--- config.mk ---
export PLATFORM = ihp-sg13g2
export DESIGN_NAME = alu_seq
export DESIGN_NICKNAME = d
export VERILOG_FILES = /design/src/rtl/alu_pkg.sv /design/src/rtl/alu_seq_div.sv /design/src/rtl/alu_seq.sv
export SDC_FILE = /design/constraint.sdc
export NUM_CORES = 2
export LEC_CHECK = 0
export BUFFER_PORTS_ARGS = -buffer_cell sg13g2_buf_4
export CORE_MARGIN = 18
export CORE_UTILIZATION = 65
export DETAILED_ROUTE_END_ITERATION = 10
export PLACE_DENSITY = 0.83
export SLEW_MARGIN = 20
export SYNTH_ARGS = -nofsm -noshare
export SYNTH_HDL_FRONTEND = slang
export SYNTH_SLANG_ARGS = --single-unit
--- constraint.sdc ---
create_clock -name clk -period 5.45 [get_ports clk]
set_clock_uncertainty 0.1 [all_clocks]
set_input_delay 1.09 -clock clk [delete_from_list [all_inputs] [get_ports clk]]
set_output_delay 1.09 -clock clk [all_outputs]
set_load 0.01 [all_outputs]
--- src/rtl/alu_pkg.sv ---
// Shared definitions for alu_seq: funct codes, FSM state encoding and
// sign-magnitude helpers.
package alu_pkg;

    localparam int WMAX = 128;
    typedef logic [WMAX-1:0] wide_t;

    typedef enum logic [1:0] {
        S_IDLE = 2'd0,
        S_MUL  = 2'd1,
        S_DIV  = 2'd2,
        S_DONE = 2'd3
    } state_t;

    // Base ops are decoded on funct_alu[2:0]; bit 3 selects SUB / SRA.
    localparam logic [2:0] F3_ADD = 3'b000;
    localparam logic [2:0] F3_SLL = 3'b001;
    localparam logic [2:0] F3_XOR = 3'b100;
    localparam logic [2:0] F3_SR  = 3'b101;
    localparam logic [2:0] F3_OR  = 3'b110;
    localparam logic [2:0] F3_AND = 3'b111;

    localparam logic [2:0] M_MUL    = 3'b000;
    localparam logic [2:0] M_MULH   = 3'b001;
    localparam logic [2:0] M_MULHSU = 3'b010;
    localparam logic [2:0] M_MULHU  = 3'b011;
    localparam logic [2:0] M_DIV    = 3'b100;
    localparam logic [2:0] M_DIVU   = 3'b101;
    localparam logic [2:0] M_REM    = 3'b110;
    localparam logic [2:0] M_REMU   = 3'b111;

    // Two's-complement negate when neg is set; callers truncate to their width.
    function automatic wide_t cond_neg(input wide_t v, input logic neg);
        return neg ? (~v + wide_t'(1)) : v;
    endfunction

endpackage

--- src/rtl/alu_seq_div.sv ---
// Iterative restoring divider on magnitudes, one quotient bit per cycle.
// done is combinational in the final iteration cycle, with signed results.
module alu_seq_div
    import alu_pkg::*;
#(
    parameter int XLEN = 32
) (
    input  logic            clk,
    input  logic            rst,
    input  logic            abort,
    input  logic            start,
    input  logic            is_signed,
    input  logic [XLEN-1:0] dividend,
    input  logic [XLEN-1:0] divisor,
    output logic            done,
    output logic [XLEN-1:0] quotient,
    output logic [XLEN-1:0] remainder
);

    localparam int CNT_W = $clog2(XLEN) + 1;
    localparam logic [CNT_W-1:0] CNT_LAST = CNT_W'(XLEN);

    logic            busy_q;
    logic [CNT_W-1:0] cnt_q, cnt_step;
    logic [XLEN-1:0] quo_q, rem_q, dvs_q;
    logic [XLEN-1:0] quo_step, rem_step;
    logic            negq_q, negr_q;
    logic            s1, s2;
    logic [XLEN:0]   shifted, trial;

    always_comb begin
        s1        = is_signed & dividend[XLEN-1];
        s2        = is_signed & divisor[XLEN-1];
        shifted   = {rem_q, quo_q[XLEN-1]};
        trial     = shifted - {1'b0, dvs_q};
        rem_step  = trial[XLEN] ? shifted[XLEN-1:0] : trial[XLEN-1:0];
        quo_step  = {quo_q[XLEN-2:0], ~trial[XLEN]};
        cnt_step  = cnt_q + CNT_W'(1);
        done      = busy_q && (cnt_step == CNT_LAST);
        // Quotient sign is sign1^sign2; remainder follows the dividend.
        quotient  = XLEN'(cond_neg(wide_t'(quo_step), negq_q));
        remainder = XLEN'(cond_neg(wide_t'(rem_step), negr_q));
    end

    always_ff @(posedge clk) begin
        if (rst) begin
            busy_q <= 1'b0;
            cnt_q  <= '0;
            quo_q  <= '0;
            rem_q  <= '0;
            dvs_q  <= '0;
            negq_q <= 1'b0;
            negr_q <= 1'b0;
        end else if (abort) begin
            busy_q <= 1'b0;
            cnt_q  <= '0;
        end else if (start) begin
            busy_q <= 1'b1;
            cnt_q  <= '0;
            quo_q  <= XLEN'(cond_neg(wide_t'(dividend), s1));
            rem_q  <= '0;
            dvs_q  <= XLEN'(cond_neg(wide_t'(divisor), s2));
            negq_q <= s1 ^ s2;
            negr_q <= s1;
        end else if (busy_q) begin
            quo_q <= quo_step;
            rem_q <= rem_step;
            cnt_q <= cnt_step;
            if (done) begin
                busy_q <= 1'b0;
            end
        end
    end

endmodule

--- src/rtl/alu_seq.sv ---
// Handshaked RV ALU with iterative M-extension; optional ALU_SEQ_FAST_MUL_EN
// replaces the shift-add multiplier with a single-cycle multiply.
//   state  | meaning
//   IDLE   | waiting for a request (in_ready=1)
//   MUL    | shift-add multiply iterating (busy=1)
//   DIV    | restoring divider iterating (busy=1)
//   DONE   | result held on aluout (out_valid=1)
module alu_seq
    import alu_pkg::*;
#(
    parameter int XLEN = 32
) (
    input  logic            clk,
    input  logic            rst,
    input  logic            flush,
    input  logic            in_valid,
    output logic            in_ready,
    input  logic [XLEN-1:0] aluin1,
    input  logic [XLEN-1:0] aluin2,
    input  logic [3:0]      funct_alu,
    input  logic            mext,
    output logic            out_valid,
    input  logic            out_ready,
    output logic [XLEN-1:0] aluout,
    output logic            busy
);

    localparam int SHAMT_W = $clog2(XLEN);
    localparam int PW      = 2 * XLEN;
    localparam logic [SHAMT_W:0] CNT_LAST = (SHAMT_W+1)'(XLEN);
    localparam logic [XLEN-1:0]  MOST_NEG = {1'b1, {(XLEN-1){1'b0}}};

    state_t           state_q, state_d;
    logic [XLEN-1:0]  result_q, result_d;
    logic [XLEN-1:0]  mcand_q, mcand_d;
    logic [PW-1:0]    acc_q, acc_d;
    logic [SHAMT_W:0] cnt_q, cnt_d, cnt_step;
    logic             neg_q, neg_d;
    logic             sel_q, sel_d;

    logic                   accept;
    logic [2:0]             f3;
    logic [SHAMT_W-1:0]     shamt;
    logic [XLEN-1:0]        base_res;
    logic signed [XLEN-1:0] sra_res;
    logic                   m_s1, m_s2, mul_hi, d_signed, d_rem;
    logic                   div_zero, div_ovf, div_start, div_done;
    logic [XLEN-1:0]        div_quo, div_rem, addend;
    logic [XLEN:0]          msum;
    logic [PW-1:0]          acc_step, mprod;
`ifdef ALU_SEQ_FAST_MUL_EN
    logic [PW-1:0]          fa, fb, fprod;
`endif

    assign in_ready  = (state_q == S_IDLE) || (state_q == S_DONE && out_ready);
    assign out_valid = (state_q == S_DONE);
    assign busy      = (state_q == S_MUL) || (state_q == S_DIV);
    assign aluout    = result_q;
    assign accept    = in_valid && in_ready && !flush;

    always_comb begin
        f3       = funct_alu[2:0];
        shamt    = aluin2[SHAMT_W-1:0];
        sra_res  = $signed(aluin1) >>> shamt;
        case (f3)
            F3_ADD:  base_res = funct_alu[3] ? (aluin1 - aluin2) : (aluin1 + aluin2);
            F3_SLL:  base_res = aluin1 << shamt;
            F3_XOR:  base_res = aluin1 ^ aluin2;
            F3_SR:   base_res = funct_alu[3] ? sra_res : (aluin1 >> shamt);
            F3_OR:   base_res = aluin1 | aluin2;
            F3_AND:  base_res = aluin1 & aluin2;
            default: base_res = '0;
        endcase

        m_s1     = aluin1[XLEN-1] & ((f3 == M_MULH) || (f3 == M_MULHSU));
        m_s2     = aluin2[XLEN-1] & (f3 == M_MULH);
        mul_hi   = (f3 != M_MUL);
        d_signed = (f3 == M_DIV) || (f3 == M_REM);
        d_rem    = (f3 == M_REM) || (f3 == M_REMU);
        div_zero = (aluin2 == '0);
        div_ovf  = d_signed && (aluin1 == MOST_NEG) && (aluin2 == {XLEN{1'b1}});

        addend   = acc_q[0] ? mcand_q : {XLEN{1'b0}};
        msum     = {1'b0, acc_q[PW-1:XLEN]} + {1'b0, addend};
        acc_step = {msum, acc_q[XLEN-1:1]};
        mprod    = PW'(cond_neg(wide_t'(acc_step), neg_q));
        cnt_step = cnt_q + (SHAMT_W+1)'(1);
`ifdef ALU_SEQ_FAST_MUL_EN
        fa       = {{XLEN{m_s1}}, aluin1};
        fb       = {{XLEN{m_s2}}, aluin2};
        fprod    = fa * fb;
`endif
    end

    always_comb begin
        state_d   = state_q;
        result_d  = result_q;
        mcand_d   = mcand_q;
        acc_d     = acc_q;
        cnt_d     = cnt_q;
        neg_d     = neg_q;
        sel_d     = sel_q;
        div_start = 1'b0;

        case (state_q)
            S_MUL: begin
                acc_d = acc_step;
                cnt_d = cnt_step;
                if (cnt_step == CNT_LAST) begin
                    result_d = sel_q ? mprod[PW-1:XLEN] : mprod[XLEN-1:0];
                    state_d  = S_DONE;
                end
            end
            S_DIV: begin
                if (div_done) begin
                    result_d = sel_q ? div_rem : div_quo;
                    state_d  = S_DONE;
                end
            end
            S_DONE: begin
                if (out_ready) begin
                    state_d = S_IDLE;
                end
            end
            default: ;
        endcase

        if (accept) begin
            if (!mext) begin
                result_d = base_res;
                state_d  = S_DONE;
            end else if (!f3[2]) begin
`ifdef ALU_SEQ_FAST_MUL_EN
                result_d = mul_hi ? fprod[PW-1:XLEN] : fprod[XLEN-1:0];
                state_d  = S_DONE;
`else
                mcand_d = XLEN'(cond_neg(wide_t'(aluin1), m_s1));
                acc_d   = {{XLEN{1'b0}}, XLEN'(cond_neg(wide_t'(aluin2), m_s2))};
                neg_d   = m_s1 ^ m_s2;
                sel_d   = mul_hi;
                cnt_d   = '0;
                state_d = S_MUL;
`endif
            end else if (div_zero) begin
                result_d = d_rem ? aluin1 : {XLEN{1'b1}};
                state_d  = S_DONE;
            end else if (div_ovf) begin
                result_d = d_rem ? {XLEN{1'b0}} : MOST_NEG;
                state_d  = S_DONE;
            end else begin
                div_start = 1'b1;
                sel_d     = d_rem;
                state_d   = S_DIV;
            end
        end

        // Redirect wins over everything, including a same-cycle request.
        if (flush) begin
            state_d = S_IDLE;
            cnt_d   = '0;
        end
    end

    always_ff @(posedge clk) begin
        if (rst) begin
            state_q  <= S_IDLE;
            result_q <= '0;
            mcand_q  <= '0;
            acc_q    <= '0;
            cnt_q    <= '0;
            neg_q    <= 1'b0;
            sel_q    <= 1'b0;
        end else begin
            state_q  <= state_d;
            result_q <= result_d;
            mcand_q  <= mcand_d;
            acc_q    <= acc_d;
            cnt_q    <= cnt_d;
            neg_q    <= neg_d;
            sel_q    <= sel_d;
        end
    end

    alu_seq_div #(.XLEN(XLEN)) u_div (
        .clk       (clk),
        .rst       (rst),
        .abort     (flush),
        .start     (div_start),
        .is_signed (d_signed),
        .dividend  (aluin1),
        .divisor   (aluin2),
        .done      (div_done),
        .quotient  (div_quo),
        .remainder (div_rem)
    );

endmodule
--- ihp-sg13g2_excerpts/config.mk ---
# Excerpt of ihp-sg13g2/config.mk
# The design's config.mk overrides what is set with ?=.
export DONT_USE_CELLS += \
sg13g2_lgcp_1 \
sg13g2_sighold \
sg13g2_slgcp_1 \
sg13g2_dfrbp_2
export CORE_MARGIN ?= 17.5
export PLACE_DENSITY ?= 0.65
export MIN_ROUTING_LAYER    ?= Metal2
export MAX_ROUTING_LAYER    ?= Metal5
--- ihp-sg13g2_excerpts/tech.lef ---
# Excerpt of ihp-sg13g2/lef/sg13g2_tech.lef
LAYER Metal1
  TYPE ROUTING ;
  DIRECTION HORIZONTAL ;
  PITCH 0.42 ;
  WIDTH 0.16 ;
END Metal1
LAYER Metal2
  TYPE ROUTING ;
  DIRECTION VERTICAL ;
  PITCH 0.48 ;
  WIDTH 0.20 ;
END Metal2
LAYER Metal3
  TYPE ROUTING ;
  DIRECTION HORIZONTAL ;
  PITCH 0.42 ;
  WIDTH 0.20 ;
END Metal3
LAYER Metal4
  TYPE ROUTING ;
  DIRECTION VERTICAL ;
  PITCH 0.48 ;
  WIDTH 0.20 ;
END Metal4
LAYER Metal5
  TYPE ROUTING ;
  DIRECTION HORIZONTAL ;
  PITCH 0.42 ;
  WIDTH 0.20 ;
END Metal5
# Excerpt of ihp-sg13g2/lef/sg13g2_stdcell.lef
SITE CoreSite
  CLASS CORE ;
  SIZE 0.48 BY 3.78 ;
END CoreSite
--- ihp-sg13g2_excerpts/setRC.tcl ---
# Excerpt of ihp-sg13g2/setRC.tcl
# kohm/um and pF/um, for estimates until the routed wires are extracted.
set_layer_rc -layer Metal2 -resistance 2.53519E-03 -capacitance 1.69121E-04
set_layer_rc -layer Metal3 -resistance 1.54329E-03 -capacitance 1.82832E-04
set_layer_rc -layer Metal4 -resistance 6.31424E-04 -capacitance 1.66454E-04
set_layer_rc -layer Metal5 -resistance 6.84051E-04 -capacitance 8.57431E-05
set_wire_rc -signal -resistance 2.07259E-03 -capacitance 1.73072E-04
set_wire_rc -clock -resistance 2.48603E-03 -capacitance 1.44812E-04
--- ihp-sg13g2_excerpts/cells.lib ---
/* Parts of the Liberty data used for synthesis and timing (excerpt, values as in the source). It
   holds, for a selection of cell families, the type with the most instances after synthesis. Some
   cells of the worst setup path after layout are included. Delay tables are given for some arcs of
   that path. Everything else is left out. */
/* ihp-sg13g2/lib/sg13g2_stdcell_typ_1p20V_25C.lib */
library (sg13g2_stdcell_typ_1p20V_25C) {
  delay_model : table_lookup;
  capacitive_load_unit (1,pf);
  leakage_power_unit : "1pW";
  time_unit : "1ns";
  voltage_unit : "1V";
  input_threshold_pct_fall : 50;
  input_threshold_pct_rise : 50;
  nom_temperature : 25;
  nom_voltage : 1.2;
  output_threshold_pct_fall : 50;
  output_threshold_pct_rise : 50;
  slew_lower_threshold_pct_fall : 20;
  slew_lower_threshold_pct_rise : 20;
  slew_upper_threshold_pct_fall : 80;
  slew_upper_threshold_pct_rise : 80;
  operating_conditions (sg13g2_stdcell_typ_1p20V_25C) {
    process : 1;
    temperature : 25;
    voltage : 1.2;
  }
  lu_table_template (TIMING_DELAY_7x7ds1) {
    variable_1 : input_net_transition;
    variable_2 : total_output_net_capacitance;
  }
  cell (sg13g2_a21oi_1) {
    area : 9.072;
    cell_leakage_power : 114.477;
    pin (Y) {
      direction : "output";
      function : "!((A1*A2)+B1)";
      max_capacitance : 0.3;
    }
    pin (A1) {
      direction : "input";
      capacitance : 0.00301392;
    }
    pin (A2) {
      direction : "input";
      capacitance : 0.00304949;
    }
    pin (B1) {
      direction : "input";
      capacitance : 0.00287829;
    }
  }
  cell (sg13g2_buf_1) {
    area : 7.2576;
    cell_leakage_power : 110.317;
    pin (X) {
      direction : "output";
      function : "A";
      max_capacitance : 0.3;
    }
    pin (A) {
      direction : "input";
      capacitance : 0.00226339;
    }
  }
  cell (sg13g2_nand2_1) {
    area : 7.2576;
    cell_leakage_power : 81.2456;
    pin (Y) {
      direction : "output";
      function : "!(A*B)";
      max_capacitance : 0.3;
    }
    pin (A) {
      direction : "input";
      capacitance : 0.00288593;
    }
    pin (B) {
      direction : "input";
      capacitance : 0.00297812;
    }
  }
  cell (sg13g2_nand2b_1) {
    area : 9.072;
    pin (Y) {
      direction : "output";
      function : "!(!A_N*B)";
      max_capacitance : 0.3;
      timing () {
        related_pin : "B";
        timing_sense : negative_unate;
        timing_type : combinational;
        cell_fall (TIMING_DELAY_7x7ds1) {
          index_1 ("0.0186, 0.0966, 0.174, 0.3294, 0.6408, 1.263, 2.5074");
          index_2 ("0.001, 0.0234, 0.039, 0.0648, 0.108, 0.18, 0.3");
          values ( \
            "0.0378554, 0.132506, 0.196462, 0.302053, 0.478916, 0.773413, 1.26427", \
            "0.0611691, 0.167966, 0.232847, 0.338875, 0.515902, 0.81089, 1.30158", \
            "0.0754259, 0.198831, 0.266945, 0.37446, 0.551809, 0.846785, 1.33795", \
            "0.0940075, 0.24977, 0.326231, 0.441276, 0.622631, 0.918241, 1.40941", \
            "0.118875, 0.329258, 0.423382, 0.556032, 0.754215, 1.0608, 1.55492", \
            "0.15409, 0.447406, 0.570418, 0.737968, 0.97323, 1.31611, 1.83709", \
            "0.205912, 0.609021, 0.783527, 1.00924, 1.31097, 1.72908, 2.32408" \
          );
        }
      }
    }
    pin (A_N) {
      direction : "input";
      capacitance : 0.00224218;
    }
    pin (B) {
      direction : "input";
      capacitance : 0.00302537;
    }
  }
  cell (sg13g2_nor2_1) {
    area : 7.2576;
    cell_leakage_power : 82.9235;
    pin (Y) {
      direction : "output";
      function : "!(A+B)";
      max_capacitance : 0.3;
    }
    pin (A) {
      direction : "input";
      capacitance : 0.00304068;
    }
    pin (B) {
      direction : "input";
      capacitance : 0.00291906;
    }
  }
  cell (sg13g2_nor3_1) {
    area : 9.072;
    pin (Y) {
      direction : "output";
      function : "!(A+B+C)";
      max_capacitance : 0.3;
      timing () {
        related_pin : "A";
        timing_sense : negative_unate;
        timing_type : combinational;
        cell_rise (TIMING_DELAY_7x7ds1) {
          index_1 ("0.0186, 0.0966, 0.174, 0.3294, 0.6408, 1.263, 2.5074");
          index_2 ("0.001, 0.0234, 0.039, 0.0648, 0.108, 0.18, 0.3");
          values ( \
            "0.0767666, 0.275602, 0.412142, 0.637529, 1.01487, 1.64369, 2.69153", \
            "0.10234, 0.302984, 0.439952, 0.666129, 1.04405, 1.67329, 2.72087", \
            "0.117871, 0.324683, 0.461865, 0.68812, 1.06613, 1.6956, 2.74491", \
            "0.138629, 0.36402, 0.503558, 0.730314, 1.10864, 1.73853, 2.78774", \
            "0.162883, 0.429912, 0.579687, 0.813857, 1.19485, 1.82446, 2.87327", \
            "0.189889, 0.530382, 0.701577, 0.958264, 1.3575, 1.99605, 3.04455", \
            "0.23146, 0.67351, 0.885641, 1.18532, 1.63072, 2.31122, 3.38852" \
          );
        }
      }
    }
    pin (A) {
      direction : "input";
      capacitance : 0.00301098;
    }
    pin (B) {
      direction : "input";
      capacitance : 0.00302226;
    }
    pin (C) {
      direction : "input";
      capacitance : 0.00289876;
    }
  }
  cell (sg13g2_o21ai_1) {
    area : 9.072;
    cell_leakage_power : 126.64;
    pin (Y) {
      direction : "output";
      function : "!((A1+A2)*B1)";
      max_capacitance : 0.3;
    }
    pin (A1) {
      direction : "input";
      capacitance : 0.00337155;
    }
    pin (A2) {
      direction : "input";
      capacitance : 0.0033406;
    }
    pin (B1) {
      direction : "input";
      capacitance : 0.00320963;
    }
  }
}
# Cells and area after synthesis, for the excerpt's cell types
# cell_type count area_um2
set synth_cell_usage {}
lappend synth_cell_usage {nor2_1 755 5479.5}
lappend synth_cell_usage {buf_1 562 4078.8}
lappend synth_cell_usage {nand2_1 506 3672.3}
lappend synth_cell_usage {o21ai_1 493 4472.5}
lappend synth_cell_usage {a21oi_1 432 3919.1}
lappend synth_cell_usage {nor3_1 131 1188.4}
lappend synth_cell_usage {nand2b_1 76 689.5}
lappend synth_cell_usage {{types not in the excerpt (32)} 1742 30453.9}
lappend synth_cell_usage {total 4697 53954.0}

# Cell delays on the worst setup path of the routed design
# With extracted wires. A load is pins plus wire; the timer also models wire resistance, so a delay can differ from the table's value at that load.
dict set report layout_launch {
  kind {input to register}
  port_arrival_ns 1.0900
}
# cell_type pins edge_in_out input_wire_delay_ns input_transition_ns load_cap_pF cell_delay_ns
set layout_path_arcs {}
lappend layout_path_arcs {buf_4 {A -> X} {fall -> fall} 0.0001 0.0001 0.0298 0.0732}
lappend layout_path_arcs {nor3_1 {A -> Y} {fall -> rise} 0.0004 0.0357 0.0110 0.1710}
lappend layout_path_arcs {nand4_1 {C -> Y} {rise -> fall} 0.0002 0.1691 0.0178 0.2639}
lappend layout_path_arcs {nor4_1 {D -> Y} {fall -> rise} 0.0004 0.2284 0.0193 0.3601}
lappend layout_path_arcs {nand3_1 {C -> Y} {rise -> fall} 0.0004 0.3806 0.0090 0.1928}
lappend layout_path_arcs {nor3_2 {C -> Y} {fall -> rise} 0.0001 0.1265 0.0284 0.2061}
lappend layout_path_arcs {nor2b_1 {B_N -> Y} {rise -> rise} 0.0010 0.2139 0.0207 0.2506}
lappend layout_path_arcs {and2_1 {B -> X} {rise -> rise} 0.0002 0.1864 0.0217 0.1906}
lappend layout_path_arcs {nor2b_2 {B_N -> Y} {rise -> rise} 0.0004 0.0995 0.0176 0.1667}
lappend layout_path_arcs {nand2b_1 {B -> Y} {rise -> fall} 0.0001 0.0916 0.0113 0.1085}
lappend layout_path_arcs {nor3_2 {C -> Y} {fall -> rise} 0.0001 0.0822 0.0213 0.1590}
lappend layout_path_arcs {nand2_1 {B -> Y} {rise -> fall} 0.0002 0.1672 0.0065 0.1024}
lappend layout_path_arcs {nor3_1 {C -> Y} {fall -> rise} 0.0000 0.0635 0.0205 0.2460}
lappend layout_path_arcs {nor2b_1 {B_N -> Y} {rise -> rise} 0.0004 0.2876 0.0136 0.2238}
lappend layout_path_arcs {inv_1 {A -> Y} {rise -> fall} 0.0001 0.1288 0.0080 0.0715}
lappend layout_path_arcs {o21ai_1 {B1 -> Y} {fall -> rise} 0.0000 0.0495 0.0115 0.0757}
lappend layout_path_arcs {nor3_1 {B -> Y} {rise -> fall} 0.0001 0.1828 0.0576 0.2480}
lappend layout_path_arcs {o21ai_1 {A2 -> Y} {fall -> rise} 0.0022 0.2007 0.0321 0.3583}
lappend layout_path_arcs {nor2_1 {B -> Y} {rise -> fall} 0.0004 0.3465 0.0565 0.3203}
lappend layout_path_arcs {buf_2 {A -> X} {fall -> fall} 0.0005 0.3341 0.0379 0.2112}
lappend layout_path_arcs {a22oi_1 {B2 -> Y} {fall -> rise} 0.0001 0.0781 0.0038 0.0874}
lappend layout_path_arcs {nor2_1 {B -> Y} {rise -> fall} 0.0000 0.0814 0.0057 0.0540}
dict set report layout_path_end {
  t_arrival_ns 5.2389
  required_time_ns 5.4924
  setup_slack_ns 0.2535
}

==> impl_metrics.yaml <==
outcome:
  status: "finished, final reports clean"
cts:
  cts_tree: "built"
  htreeDepth: 3
  cts_setup_buffers: 0
  clock_tree.root_cell: "buf_16"
  insertion_delay_ps: 270
  cts_buffer_depth: 3
  cts_hold_buffers: 0
  cts-buffers-inserted: 40
  clk_pin_slew_worst_paths_ps: 30
  cts_sinks: 243
  cts_resized: 0
routing:
  drt-initial-drc-count: 3275
  finalWirelength_mm: 150
  firstDrtPassIters: 7
  vias: 33400
  antenna_left: 0
  viasPerCell: 6.85
  post_drt_wl_per_cell_um: 30.8
  drc: 0
pwr:
  p_sw_frac: 0.283
  clkPwrFrac: 0.295
  p_total_mw: 5.79
  leakage_nw: 1780
  comb_power_share: 0.268
  vdd_drop_max_v: 0.00502
  power.switching_mw: 1.64
  seq_power_share: 0.437
  p_per_area_nw_per_um2: 101
  power.internal_mw: 4.15
timing:
  max_freq_ghz: 0.192
  tns_ps: 0
  maxSlewHeadroom: 0.705
  hold_violations: 0
  hold_ws_ps: 214
  finalCritPeriodShare: 0.953
  layout_min_cycle_time_ps: 5200
  drv_fanout: 0
  rsz0062_at_grt: "false"
  tightest_slew_ps: 740
  worst_slack_ps: 254
  setup_viol: 0
  drv_slew: 0
critical_path:
  max_stage_delay_ps: 360
  cp.required_ps: 5490
  end_kind: "register"
  crit_path_start: "aluin2[0]"
  crit_arrival_ps: 5240
  crit_path_cell_trace: "buf_4, nor3_1, nand4_1, nor4_1, nand3_1, nor3_2, nor2b_1, and2_1, nor2b_2, nand2b_1, nor3_2, nand2_1, nor3_1, nor2b_1, inv_1, o21ai_1, nor3_1, o21ai_1, nor2_1, buf_2, a22oi_1, nor2_1"
  startpoint_type: "input pin"
  worstPathMaxFanout: 8
  timing.critical_path.buf_inv: 3
  crit_type: "input pin to register"
  crit_family: "simple AND/OR/NAND/NOR gates"
  r2r-start: "u_div.quo_q[31]"
  crit_top_cell: "nor3_1"
  crit_path_top_delay_cell: "nor4_1"
floorplanning:
  coreArea_um2: 81500
  die_area_um2: 105000
  row_count: 75
  die_w_um: 324
  taps: 0
  chipHeight_um: 324
  floorplan.initialDensity: 0.662
  ios: 109
yosys:
  synth_most_common_cell: "nor2_1"
  synth_comb_area_leader: "simple AND/OR/NAND/NOR gates"
  muxShareOfSynthArea: 0.0429
  yosys.area_share.simple: 0.285
  avgSynthCellArea_um2: 11.5
  synthCells: 4697
  yosys.area.top_type_share: 0.221
  synth-seq-area-share: 0.221
  yosysUniqueCellTypes: 39
  synth_xor_area_frac: 0.126
  yosys-top-cells-count: "nor2_1 (755), buf_1 (562), nand2_1 (506), o21ai_1 (493), a21oi_1 (432)"
  synthFlopType: "dfrbpq_1"
  yosys.area.top_type: "dfrbpq_1"
  synth_seq_cells: 243
  syn-cell-area_um2: 54000
  ys.warnings.count: 1
  yosys-top-cells-area: "dfrbpq_1 (22%), nor2_1 (10%), xnor2_1 (9.0%)"
  synth-compound-area-share: 0.212
global_route:
  grt_start_max_net_pins: 9
  antenna_found_initial: 0
  grt_pass1_wl_mm: 222
  grt_pass1_vias: 30800
  grt_overflow: 0
  grt.total_usage: 0.180
final_layout:
  fillerInstances: 4265
  stdcell_count: 4871
  utilization: 0.701
  n_antenna_cell: 0
  drive_gt1_frac: 0.0398
  nets: 4945
  area_delta_synth_final_pct: 5.91
  finish.instance_area_um2: 57100
worst_hold_path:
  hold_class: "register to register"
  hold_start: "cnt_q[5]"
place:
  place_ws_ps: 236
  gp_congestion: 0.670
  dp.cells: 4829
  port_buffers: 108
  placed_area_um2: 55200
  post-dp-hpwl_mm: 125
flow_run:
  cap_violations: 0
-- tightest hold or removal path, cell delays in order, from the launching register on --
cell and delay, ps:
dfrbpq_1 180, a21oi_1 70, nor3_1 40
-- final cells by class --
type / instances / area (um^2) / area share
tie cells: 243 / 1760 / 0.0309
clock buffers: 42 / 1910 / 0.0333
multi-input cells: 3645 / 35900 / 0.628
inverters: 153 / 833 / 0.0146
flip-flops and latches: 243 / 11900 / 0.208
repair buffers: 545 / 4830 / 0.0846
-- layer usage --
layer	up-vias	share of wire	routed length [um]	track usage
Metal1	15800	-	-	-
Metal4	123	0.13	19800	0.0344
Metal3	2329	0.45	67400	0.290
Metal5	-	0.0076	1140	0.00180
Metal2	15100	0.41	61700	0.411
-- worst paths after layout --
check / cells past startpoint / slack, ps / to
max: 22 / 250 / u_div.rem_q[2]
min reg2reg: 2 / 210 / cnt_q[5]
min: 2 / 210 / cnt_q[5]
max reg2reg: 25 / 360 / aluout[29]
-- registers in the layout (all words and copies together), names as in the netlist --
register / count
u_div.busy_q: 1
mcand_q: 32
u_div.negq_q: 1
acc_q: 64
state_q: 2
u_div.dvs_q: 32
aluout: 32
neg_q: 1
u_div.negr_q: 1
sel_q: 1
u_div.rem_q: 32
u_div.cnt_q: 6
cnt_q: 6
u_div.quo_q: 32
-- power by group through the flow --
stage	combinational [mW]	clock (mW)	sequential, mW
floorplan	1.09	0	2.51
detailed placement	1.48	0	2.55
global route	1.65	1.77	2.53
CTS	1.49	1.70	2.53
global placement	1.46	0	2.55
finish	1.55	1.71	2.53
-- cell families after synthesis --
family | count (synthesis)
AOI/OAI and AO/OA | 1170
buffers and inverters | 808
and+or+nand+nor | 1888
xor gates and xnor gates | 467
other | 1
DFF | 243
muxes | 120
-- placed cells by master (no fill, tap or decap), drive strengths merged --
| cell type | instances |
|---|---|
| nor2 | 758 |
| buf | 587 |
| nand2 | 509 |
| o21ai | 493 |
| a21oi | 436 |
| xnor2 | 336 |
| dfrbpq | 243 |
| tiehi | 243 |
| inv | 153 |
| nor3 | 139 |
| xor2 | 131 |
| a22oi | 118 |
| nand3 | 114 |
| mux2 | 113 |
| a221oi | 78 |
| nand2b | 78 |
| and2 | 71 |
| or2 | 52 |
| a21o | 45 |
| nor2b | 39 |
| nand4 | 34 |
| nor4 | 25 |
| or3 | 21 |
| and3 | 20 |
| nand3b | 17 |
| or4 | 8 |
| mux4 | 7 |
| and4 | 3 |
No activity file was read; power rests on OpenSTA's default activity.
